### src/rtl/bram_chk_pkg.sv
// Shared helpers for the BRAM shadow checker: slot-index width and saturating counters.
// Optional byte-enable shadow updates are selected with the BRAM_CHK_BYTE_WE_EN macro.
package bram_chk_pkg;

  localparam int MAX_TRK   = 16;
  localparam int MAX_LAT   = 4;
  localparam int CNT_MAX_W = 64;

  // Width of a slot index; never zero, even for a single tracked address.
  function automatic int slot_w(input int n);
    return (n <= 1) ? 1 : $clog2(n);
  endfunction

  // Increment v, holding at all-ones of a w-bit counter (w <= CNT_MAX_W).
  function automatic logic [CNT_MAX_W-1:0] sat_inc(input logic [CNT_MAX_W-1:0] v,
                                                   input int w);
    logic [CNT_MAX_W-1:0] top;
    top = (w >= CNT_MAX_W) ? '1 : ((CNT_MAX_W'(1) << w) - CNT_MAX_W'(1));
    return (v == top) ? v : v + CNT_MAX_W'(1);
  endfunction

endpackage

### src/rtl/bram_chk_slot.sv
// One tracked probe address: valid bit plus shadow copy of the last data written there.
// With BRAM_CHK_BYTE_WE_EN defined only the enabled bytes of a write are taken.
module bram_chk_slot
  import bram_chk_pkg::*;
#(
  parameter int AW = 10,
  parameter int DW = 32
) (
  input  logic            clk,
  input  logic            rst,
  input  logic [AW-1:0]   addr,
  input  logic            we,
  input  logic [AW-1:0]   wa,
  input  logic [DW-1:0]   wd,
  input  logic [DW/8-1:0] wbe,
  output logic            vld,
  output logic [DW-1:0]   shadow
);

  logic          hit;
  logic [DW-1:0] bmask;

  assign hit = we && (wa == addr);

`ifdef BRAM_CHK_BYTE_WE_EN
  if (DW % 8 != 0) begin : g_dw_check
    $error("bram_chk_slot: DW must be a multiple of 8 with byte enables");
  end

  always_comb begin
    bmask = '0;
    for (int b = 0; b < DW / 8; b++) bmask[b*8 +: 8] = {8{wbe[b]}};
  end
`else
  logic unused_wbe;
  assign unused_wbe = ^wbe;
  assign bmask      = '1;
`endif

  always_ff @(posedge clk or posedge rst) begin
    if (rst) begin
      vld    <= 1'b0;
      // NOTE: the shadow is reset, not left undefined: bytes never written by a
      // partial write must read back as zero.
      shadow <= '0;
    end else if (hit) begin
      vld    <= 1'b1;
      shadow <= (shadow & ~bmask) | (wd & bmask);
    end
  end

endmodule

### config.mk
export PLATFORM = ihp-sg13g2
export DESIGN_NAME = bram_chk_slot
export DESIGN_NICKNAME = d
export VERILOG_FILES = /design/src/rtl/bram_chk_pkg.sv /design/src/rtl/bram_chk_slot.sv
export SDC_FILE = /design/constraint.sdc
export NUM_CORES = 1
export LEC_CHECK = 0
export ABC_AREA = 1
export BUFFER_PORTS_ARGS = -buffer_cell sg13g2_buf_2
export CAP_MARGIN = 20
export CORE_MARGIN = 24
export CORE_UTILIZATION = 49
export CTS_BUF_LIST = sg13g2_buf_8
export CTS_CLUSTER_SIZE = 6
export DETAILED_ROUTE_END_ITERATION = 8
export GPL_ROUTABILITY_DRIVEN = 0
export GPL_TIMING_DRIVEN = 0
export MAX_ROUTING_LAYER = Metal4
export PLACE_DENSITY = 0.83
export SLEW_MARGIN = 20
export SYNTH_ARGS = -nofsm -noshare
export SYNTH_HDL_FRONTEND = slang
export SYNTH_SLANG_ARGS = --single-unit
### constraint.sdc
create_clock -name clk -period 2.3 [get_ports clk]
set_clock_uncertainty 0.2 [all_clocks]
set_input_delay 0.23 -clock clk [delete_from_list [all_inputs] [get_ports clk]]
set_output_delay 0.23 -clock clk [all_outputs]
set_load 0.02 [all_outputs]
==> metrics.txt, run 1 <==
CP cell instances=buf_2 -> xnor2_1 -> nand2_1 -> nor2_2 -> nand3_1 -> buf_2 -> buf_4 -> buf_1 -> nand2_1 -> nand2_1; combinational share of power=0.087; GR Util All Layers=0.0910; footprint of the multi-input gates=1160 µm²; final core occ=0.736; Pint=1160 µW; crit share post-route=0.572; post-synthesis sequential area ratio=0.544; Die Ht=126 µm; cell row count=19; MaxCap Viol Count=0; number of global-route vias before repair=1704; worst min-delay path class=input pin to register; leakage power total=0.117 µW; H-tree depth=3; CP Launch Type=input pin; Yosys top cell by area=dfrbpq_1; DR vias=1575; CP max stage cell=buf_1; commonest non-fill, non-tap cell in the layout=buf_2; Arrival @ worst endpoint=1.16 ns; P&R area growth vs syn=38.4%; CTS root buf=buf_8; Clock Sinks=33; largest net degree at the start of global routing=9; wire per inst=23.3 µm; Sw Share=0.171; CP top delay family=simple AND/OR/NAND/NOR gates; RSZ-0062 raised after global routing=no; synth unique cells=14; n_diodes=0; # setup viols final=0; fmax=761 MHz; gr ovfl total=0; Post-CTS Setup Repair Bufs=0; Buffers on Ports=87; endpoint class of the critical path=register; Mapped Nets=262; core area=5580 µm²; R2R Setup Slk=1.67 ns; CP peak stage delay=0.14 ns; filler instances=276; Die ar.=15800 µm²; Crit Path Max Fanout=8; Post-Syn Instances=203; Ys Warns=1; DR iter-0 viols=57; Worst Tran Pin Value=0.236 ns; Die W=126 µm; register bit total from synthesis=33; Reg clk slew, reported paths=0.03 ns; fraction of layout cells with a size suffix above 1=0.328; clock latency on the worst-skew pair=0.16 ns; Final Hold Viols=0; pwr/cell area=341 nW/µm²; I/O pin count=92; initial antenna violation count=0; Psw=239 µW; Register Area=1620 µm²; status=complete, no violations; Synth top area share=0.544; clk buf depth=2; Critical Path RT=2.15 ns; pins over their fanout limit=0; CTS tree=done; CTS buffer count=9; initial core utilization=0.532; most frequent CP cell=nand2_1; Pre-antenna DRT Iters=4; commonest cells after routing, fill and taps aside=buf_2 (91), nand2_1 (86), nand3_1 (34); cts hold-fix bufs=0; Clk pwr share=0.329; WS Path Type=input pin to register; Syn Area/Cell=14.6 µm²; Final Max Slew Viols=0; worst vdd ir=6.60 mV; final net count=374; Final ANT Viol Nets=0; Total Neg Setup Slack=0 ns; final wirelength=7.46 mm; # DRC=0; sequential share of power=0.584; DP HPWL=6.27 mm; post_cts resized=0; first-pass GRT wire length=11.2 mm; Hold Slack=0.0351 ns; post-synthesis instance area=2970 µm²; via/cell ratio=4.92; top cells by area, synth=dfrbpq_1 (54%), nand2_1 (21%), nand3_1 (10%); CP bufs+invs=4; Final min period=1.31 ns; Max-slew headroom=0.906; total power=1400 µW; n_taps=0
-- stage by stage --
step,setup WS (ns),cell area [µm²],std cells
after floorplan,1.09,2970,203
after global placement,0.840,3760,290
after detailed placement,0.817,3860,304
after CTS,0.987,4110,320
after global routing,0.885,4110,320
final,0.985,4110,320
-- layer usage --
| layer | GRT usage | vias up | routed length (µm) |
|---|---|---|---|
| Metal5 | - | - | 0 |
| Metal4 | 0 | 0 | 147 |
| Metal1 | - | 887 | - |
| Metal3 | 0.107 | 23 | 3360 |
| Metal2 | 0.161 | 665 | 3950 |
-- power groups by stage --
| stage | sequential, µW | clock [µW] | combinational [µW] |
|---|---|---|---|
| 2_1_floorplan | 837 | 0 | 41.5 |
| 3_3_place_gp | 824 | 0 | 115 |
| 3_5_place_dp | 825 | 0 | 123 |
| 4_1_cts | 818 | 469 | 124 |
| 5_1_grt | 820 | 499 | 135 |
| 6_report | 818 | 461 | 122 |
-- synthesized netlist by cell type, drive strengths merged --
cell type	count
a21oi	1
dfrbpq	33
nand2b	2
nand2	86
xnor2	3
nand3	34
inv	16
nor2b	1
nor2	14
xor2	3
buf	10
-- final timing paths --
| path | startpoint | endpoint | depth (start not counted) |
|---|---|---|---|
| hold / removal | wd[18] | shadow[18] | 3 |
| max in group asynchronous | rst | shadow[31] | 4 |
| setup / recovery | addr[2] | shadow[29] | 10 |
| hold reg to reg | shadow[31] | shadow[31] | 2 |
| setup reg to reg | shadow[4] | shadow[4] | 2 |
| min in group asynchronous | rst | vld | 3 |
-- worst register-to-register path, delay by kind of cell (launching register included) --
family | cells | stage delay [ns]
flops | 1 | 0.19
simple gates | 2 | 0.12
-- logic make-up after synthesis --
group / share of synthesized area
flops: 0.544
simple gates: 0.360
buf+inv: 0.0635
xor+xnor: 0.0293
compound gates: 0.00305
-- sequential cells by signal, indices dropped and copies added, names as in the netlist --
| register | cells |
|---|---|
| shadow | 32 |
| vld | 1 |
-- cell type report --
| cell class | instances | share of cell area |
|---|---|---|
| Multi-Input combinational cell | 144 | 0.283 |
| Buffer | 10 | 0.0247 |
| Sequential cell | 33 | 0.393 |
| Inverter | 16 | 0.0212 |
| Clock inverter | 7 | 0.00927 |
| Clock buffer | 9 | 0.0516 |
| Timing Repair Buffer | 101 | 0.217 |
(Power assumes the default switching activity.)
==> run 2, diff against run 1 <==
Settings changed: CORE_UTILIZATION 49 to 48, PLACE_DENSITY 0.83 to 0.81.
Clock period 2.3 ns to 1.35 ns, I/O delays scaled along.
==> run 2 against run 1 <==
  * First-iteration DRC count increased by 58%
  * Power increased by 74%
  * Worst setup slack got worse by 0.83 ns
  * Utilization increased by 4.8 points
  * Critical endpoint is now shadow[14]
  * Sequential power increased by 70%
  * Flip-flop and latch count unchanged
  * Cell count increased by 10%
  * Sequential share of layout area decreased by 4.5 points
  * Critical path depth unchanged
==> metrics.txt, run 2 (synthesized netlist as in run 1, its figures left out) <==
# DRC=0 (unchanged); R2R Setup Slk=0.73 ns (-0.94 ns); Buffers on Ports=87 (unchanged); final core occ=0.784 (+0.0482); CP Launch Type=input pin; Worst Tran Pin Value=0.232 ns (-0.00380 ns); non-filler instance count after layout=352 (+10%); Critical Path RT=1.20 ns (-0.95 ns); n_diodes=0 (unchanged); leakage power total=0.117 µW (-0.36%); commonest cells after routing, fill and taps aside=buf_2 (94), nand2_1 (86), nand3_1 (34); Die W=127 µm (+0.64%); worst r2r path cells=2 (unchanged); endpoint class of the critical path=register; CTS buffer count=9 (unchanged); DR iter-0 viols=90 (+58%); clk buf depth=2 (unchanged); n_taps=0 (unchanged); # setup viols final=0 (unchanged); largest net degree at the start of global routing=9 (unchanged); Biggest register=shadow; gr ovfl total=0 (unchanged); H-tree depth=3 (unchanged); pins over their fanout limit=0 (unchanged); final net count=406 (+8.6%); P&R area growth vs syn=56.2%; WS Path Type=input pin to register; Final ANT Viol Nets=0 (unchanged); Final Hold Viols=0 (unchanged); DP HPWL=6.34 mm (+1.0%); max reg flops=32 (unchanged); number of global-route vias before repair=1802 (+5.8%); cell row count=20 (+1); commonest non-fill, non-tap cell in the layout=buf_2; Crit Path Max Fanout=8 (unchanged); first-pass GRT wire length=12.4 mm (+10%); Post-CTS Setup Repair Bufs=0 (unchanged); MaxCap Viol Count=0 (unchanged); pwr/cell area=527 nW/µm² (+55%); Arrival @ worst endpoint=1.04 ns (-0.12 ns); Die ar.=16000 µm² (+1.3%); Die Ht=127 µm (+0.64%); initial core utilization=0.502 (-0.0297); initial antenna violation count=0 (unchanged); Final Max Slew Viols=0 (unchanged); status=complete, no violations; dpl cells=304 (unchanged); RSZ-0062 raised after global routing=no; wire per inst=23.2 µm (-0.38%); DR vias=1706 (+8.3%); worst vdd ir=5.57 mV (-16%); CTS root buf=buf_8; via/cell ratio=4.85 (-1.5%); GR Util All Layers=0.0990 (+0.00799); Final min period=1.19 ns; CTS tree=done; Reg clk slew, reported paths=0.03 ns (about the same); Post-DP Area=3860 µm² (unchanged); I/O pin count=92 (unchanged); fraction of layout cells with a size suffix above 1=0.307 (-0.0213); Pre-antenna DRT Iters=4 (unchanged); fmax=837 MHz; clock latency on the worst-skew pair=0.16 ns (about the same); core area=5910 µm² (+5.9%); worst min-delay path class=register to register; Non-Filler Cell Area, Final=4640 µm² (+13%); registers with the most flip-flops=shadow x32, vld x1; Max-slew headroom=0.907 (+0.00152); Clock Sinks=33 (unchanged); Hold Crit Depth=2 (-1); final wirelength=8.18 mm (+9.6%); crit share post-route=0.885
## run 2: cell types whose count changed in the layout (fill, tap and decap cells not counted)
| cell | before | now |
|---|---|---|
| buf_1 | 17 | 14 |
| dlygate4sd3_1 | 0 | 32 |
| buf_2 | 91 | 94 |
## run 2: cell type report
| cell class | instances | area (µm²) |
|---|---|---|
| Timing Repair Buffer | 133 | 1420 |
| Multi-Input combinational cell | 144 | 1160 |
| Buffer | 10 | 102 |
| Clock buffer | 9 | 212 |
| Sequential cell | 33 | 1620 |
| Clock inverter | 7 | 38.1 |
| Inverter | 16 | 87.1 |
| Fill cell | 267 | 1280 |
## run 2: worst max-delay path, cell delays in order
cell and delay [ns]:
buf_2 0.06, xnor2_1 0.08, nand2_1 0.07, nor2_2 0.13
nand3_1 0.11, buf_2 0.12, buf_4 0.09, buf_1 0.14
nand2_1 0.06, nand2_1 0.05
## run 2: path summary, 6_finish.rpt
kind                                  from          to
worst max-delay path                 wa[8]  shadow[14]
worst min-delay path            shadow[17]  shadow[17]
worst max register to register  shadow[26]  shadow[26]
worst min register to register  shadow[17]  shadow[17]
max in group asynchronous              rst   shadow[8]
min in group asynchronous              rst  shadow[31]
## run 2: metal layers
metal | up-vias | track usage | wire [µm]
Metal3 | 8 | 0.105 | 3340
Metal4 | 0 | 0 | 22
Metal1 | 949 | - | -
Metal5 | - | - | 0
Metal2 | 749 | 0.190 | 4820
## run 2: per-stage QoR
stage / TNS (ns) / worst slack [ns] / power [µW] / hold slack (ns)
3_3_place_gp: -1.37 / -0.0453 / 1600 / 0.0711
2_1_floorplan: 0 / 0.235 / 1500 / 0.0416
5_1_grt: 0 / 0.00132 / 2530 / 0.0957
6_report: 0 / 0.155 / 2440 / 0.0818
3_5_place_dp: -0.237 / -0.0447 / 1620 / 0.0776
4_1_cts: 0 / 0.128 / 2450 / 0.0863
## run 2: timing repair
item / in CTS / in global routing
setup endpoints to repair: 0 / 7
hold buffers: 32 / 0
gates resized for setup: 0 / 3
endpoints found under the hold margin: 32 / 0
## run 2: power breakdown
part / internal, µW / switching (µW) / total [µW]
Sequential: 1380 / 13.1 / 1390
Combinational: 144 / 123 / 268
Clock: 504 / 278 / 782
Total: 2030 / 414 / 2440
==> run 3, diff against run 2 <==
Settings changed: PLACE_DENSITY 0.81 to 0.83.
==> run 3 against run 2 <==
  * Wire length grew 0.45%
  * Via count is 0.41% higher
  * First-iteration DRC count is 13% lower
  * Utilization shrank 0.092 points
  * Global-route usage is 0.098 points higher
  * Power up 0.24%
  * Cell count stayed put
  * Worst hold slack got worse by 0.00078 ns
  * Worst setup slack lost 0.068 ns
  * Critical endpoint is now shadow[24]
  * Largest cell class unchanged
  * Largest power group unchanged
==> metrics.txt, run 3 (synthesized netlist as in run 1, its figures left out) <==
status=complete, no violations; worst r2r path cells=2 (unchanged); Metal3 wire len=3.25 mm (-2.7%); fmax=792 MHz (-5.4%); Non-Filler Cell Area, Final=4630 µm² (-0.12%); Register Area=1620 µm² (unchanged); Critical R2R Capture=shadow[24]; pwr/cell area=529 nW/µm² (+0.36%); RSZ-0062 raised after global routing=no; worst min-delay path class=register to register; # setup viols final=0 (unchanged); H-tree depth=3 (unchanged); total power=2450 µW (+0.24%); DRT Metal2 WL=4.84 mm (+0.52%); registers with the most flip-flops=shadow x32, vld x1; Final Hold Viols=0 (unchanged); I/O pin count=92 (unchanged); gr ovfl total=0 (unchanged); Hold Crit Depth=2 (unchanged); endpoint class of the critical path=register; cell row count=20 (unchanged); initial antenna violation count=0 (unchanged); MaxCap Viol Count=0 (unchanged); Die Ht=127 µm (unchanged); Post-Place Worst Slack=-0.0547 ns (-0.0100 ns); final wirelength=8.22 mm (+0.45%); Metal4 GRT Util=0 (unchanged); CTS root buf=buf_8; n_diodes=0 (unchanged); FF-to-FF Start=shadow[24]; Arrival @ worst endpoint=1.10 ns (+0.06 ns); Crit Path Max Fanout=8 (unchanged); DP HPWL=6.20 mm (-2.2%); DR vias=1713 (+0.41%); via/cell ratio=4.87 (+0.41%); CTS buffer count=9 (unchanged); Biggest register=shadow; R2R Setup Slk=0.73 ns (about the same); fraction of layout cells with a size suffix above 1=0.298 (-0.00852); Die ar.=16000 µm² (unchanged); Worst Hold Launch=shadow[20]; WS Path Type=input pin to register; core area=5910 µm² (unchanged); initial core utilization=0.502 (unchanged); Final ANT Viol Nets=0 (unchanged); clk buf depth=2 (unchanged); filler instances=283 (+6.0%); commonest cells after routing, fill and taps aside=buf_2 (91), nand2_1 (86), nand3_1 (34); critical path launch point=wa[5]; leakage power total=0.114 µW (-2.9%); CP Launch Type=input pin; Critical Path RT=1.19 ns (about the same); Reg clk slew, reported paths=0.02 ns (about the same); Post-DP Area=3860 µm² (unchanged); wire per inst=23.3 µm (+0.45%); routed length on Metal4=121 µm (+450%); Pre-antenna DRT Iters=4 (unchanged); Metal2 Track Usage GR=0.195 (+0.00470); worst setup path end=shadow[24]; number of global-route vias before repair=1812 (+0.55%); layer with the highest usage=Metal2; worst vdd ir=8.21 mV (+47%); CTS tree=done; n_taps=0 (unchanged); Final min period=1.26 ns (+0.0676 ns); clock latency on the worst-skew pair=0.17 ns (about the same); Worst Tran Pin Value=0.228 ns (-0.00395 ns); Metal3 Use GR=0.104 (-0.00112); crit share post-route=0.935 (+0.0501); Final Max Slew Viols=0 (unchanged); final net count=406 (unchanged); max reg flops=32 (unchanged); largest net degree at the start of global routing=9 (unchanged); footprint of the multi-input gates=1160 µm² (unchanged); pins over their fanout limit=0 (unchanged); Buffers on Ports=87 (unchanged); GR Util All Layers=0.100 (+0.000976); # DRC=0 (unchanged); first-pass GRT wire length=12.5 mm (+1.2%); Max-slew headroom=0.909 (+0.00157); P&R area growth vs syn=56.0%; final setup margin=0.0875 ns (-0.0676 ns); commonest non-fill, non-tap cell in the layout=buf_2; Clock Sinks=33 (unchanged); Die W=127 µm (unchanged); DR iter-0 viols=78 (-13%); Hold Slack=0.0810 ns (-0.000781 ns)
run 3: cell count changes in the layout (fill, tap and decap cells not counted):
cell   previous run  this run
buf_1            14        17
buf_2            94        91
run 3: metal layers:
metal / vias up / part of all wire
Metal5: - / 0
Metal3: 27 / 0.40
Metal1: 952 / -
Metal4: 0 / 0.015
Metal2: 734 / 0.59
run 3: through the flow:
stage / std cells / util / TNS (ns)
after global routing: 352 / 0.783 / 0
after CTS: 352 / 0.783 / 0
after floorplan: 203 / - / 0
after global placement: 290 / 0.636 / -1.01
after detailed placement: 304 / 0.653 / -1.06
final: 352 / 0.783 / 0
run 3: repair_timing:
action                                 in CTS  in global routing
hold buffers                               32                  0
setup buffers                               0                  0
setup endpoints to repair                   0                  0
endpoints found under the hold margin      32                  0
resized for setup                           0                  0
run 3: report_power, final:
part           internal, µW  switching, µW
clock network           504            284
registers              1380           13.2
logic                   144            123
run 3: worst min path at each step:
stage                       endpoint  slack (ns)
final                     shadow[20]        0.08
after global routing       shadow[4]         0.1
after CTS                 shadow[20]        0.08
after detailed placement  shadow[20]        0.08
after global placement           vld        0.07
after floorplan            shadow[0]        0.04
run 3: worst max-delay path, cell delays in order:
cell,delay [ns]
buf_2,0.06
inv_1,0.04
nand2_1,0.03
nand2_1,0.04
nor2_1,0.09
nand2_1,0.08
nor2_2,0.14
buf_2,0.12
buf_1,0.17
nand3_1,0.12
nand2_1,0.06
run 3: final cells by class:
| class | instances | area share |
|---|---|---|
| Multi-Input combinational cell | 144 | 0.251 |
| Clock inverter | 7 | 0.00822 |
| Clock buffer | 9 | 0.0458 |
| Buffer | 10 | 0.0219 |
| Sequential cell | 33 | 0.349 |
| Inverter | 16 | 0.0188 |
| Timing Repair Buffer | 133 | 0.305 |
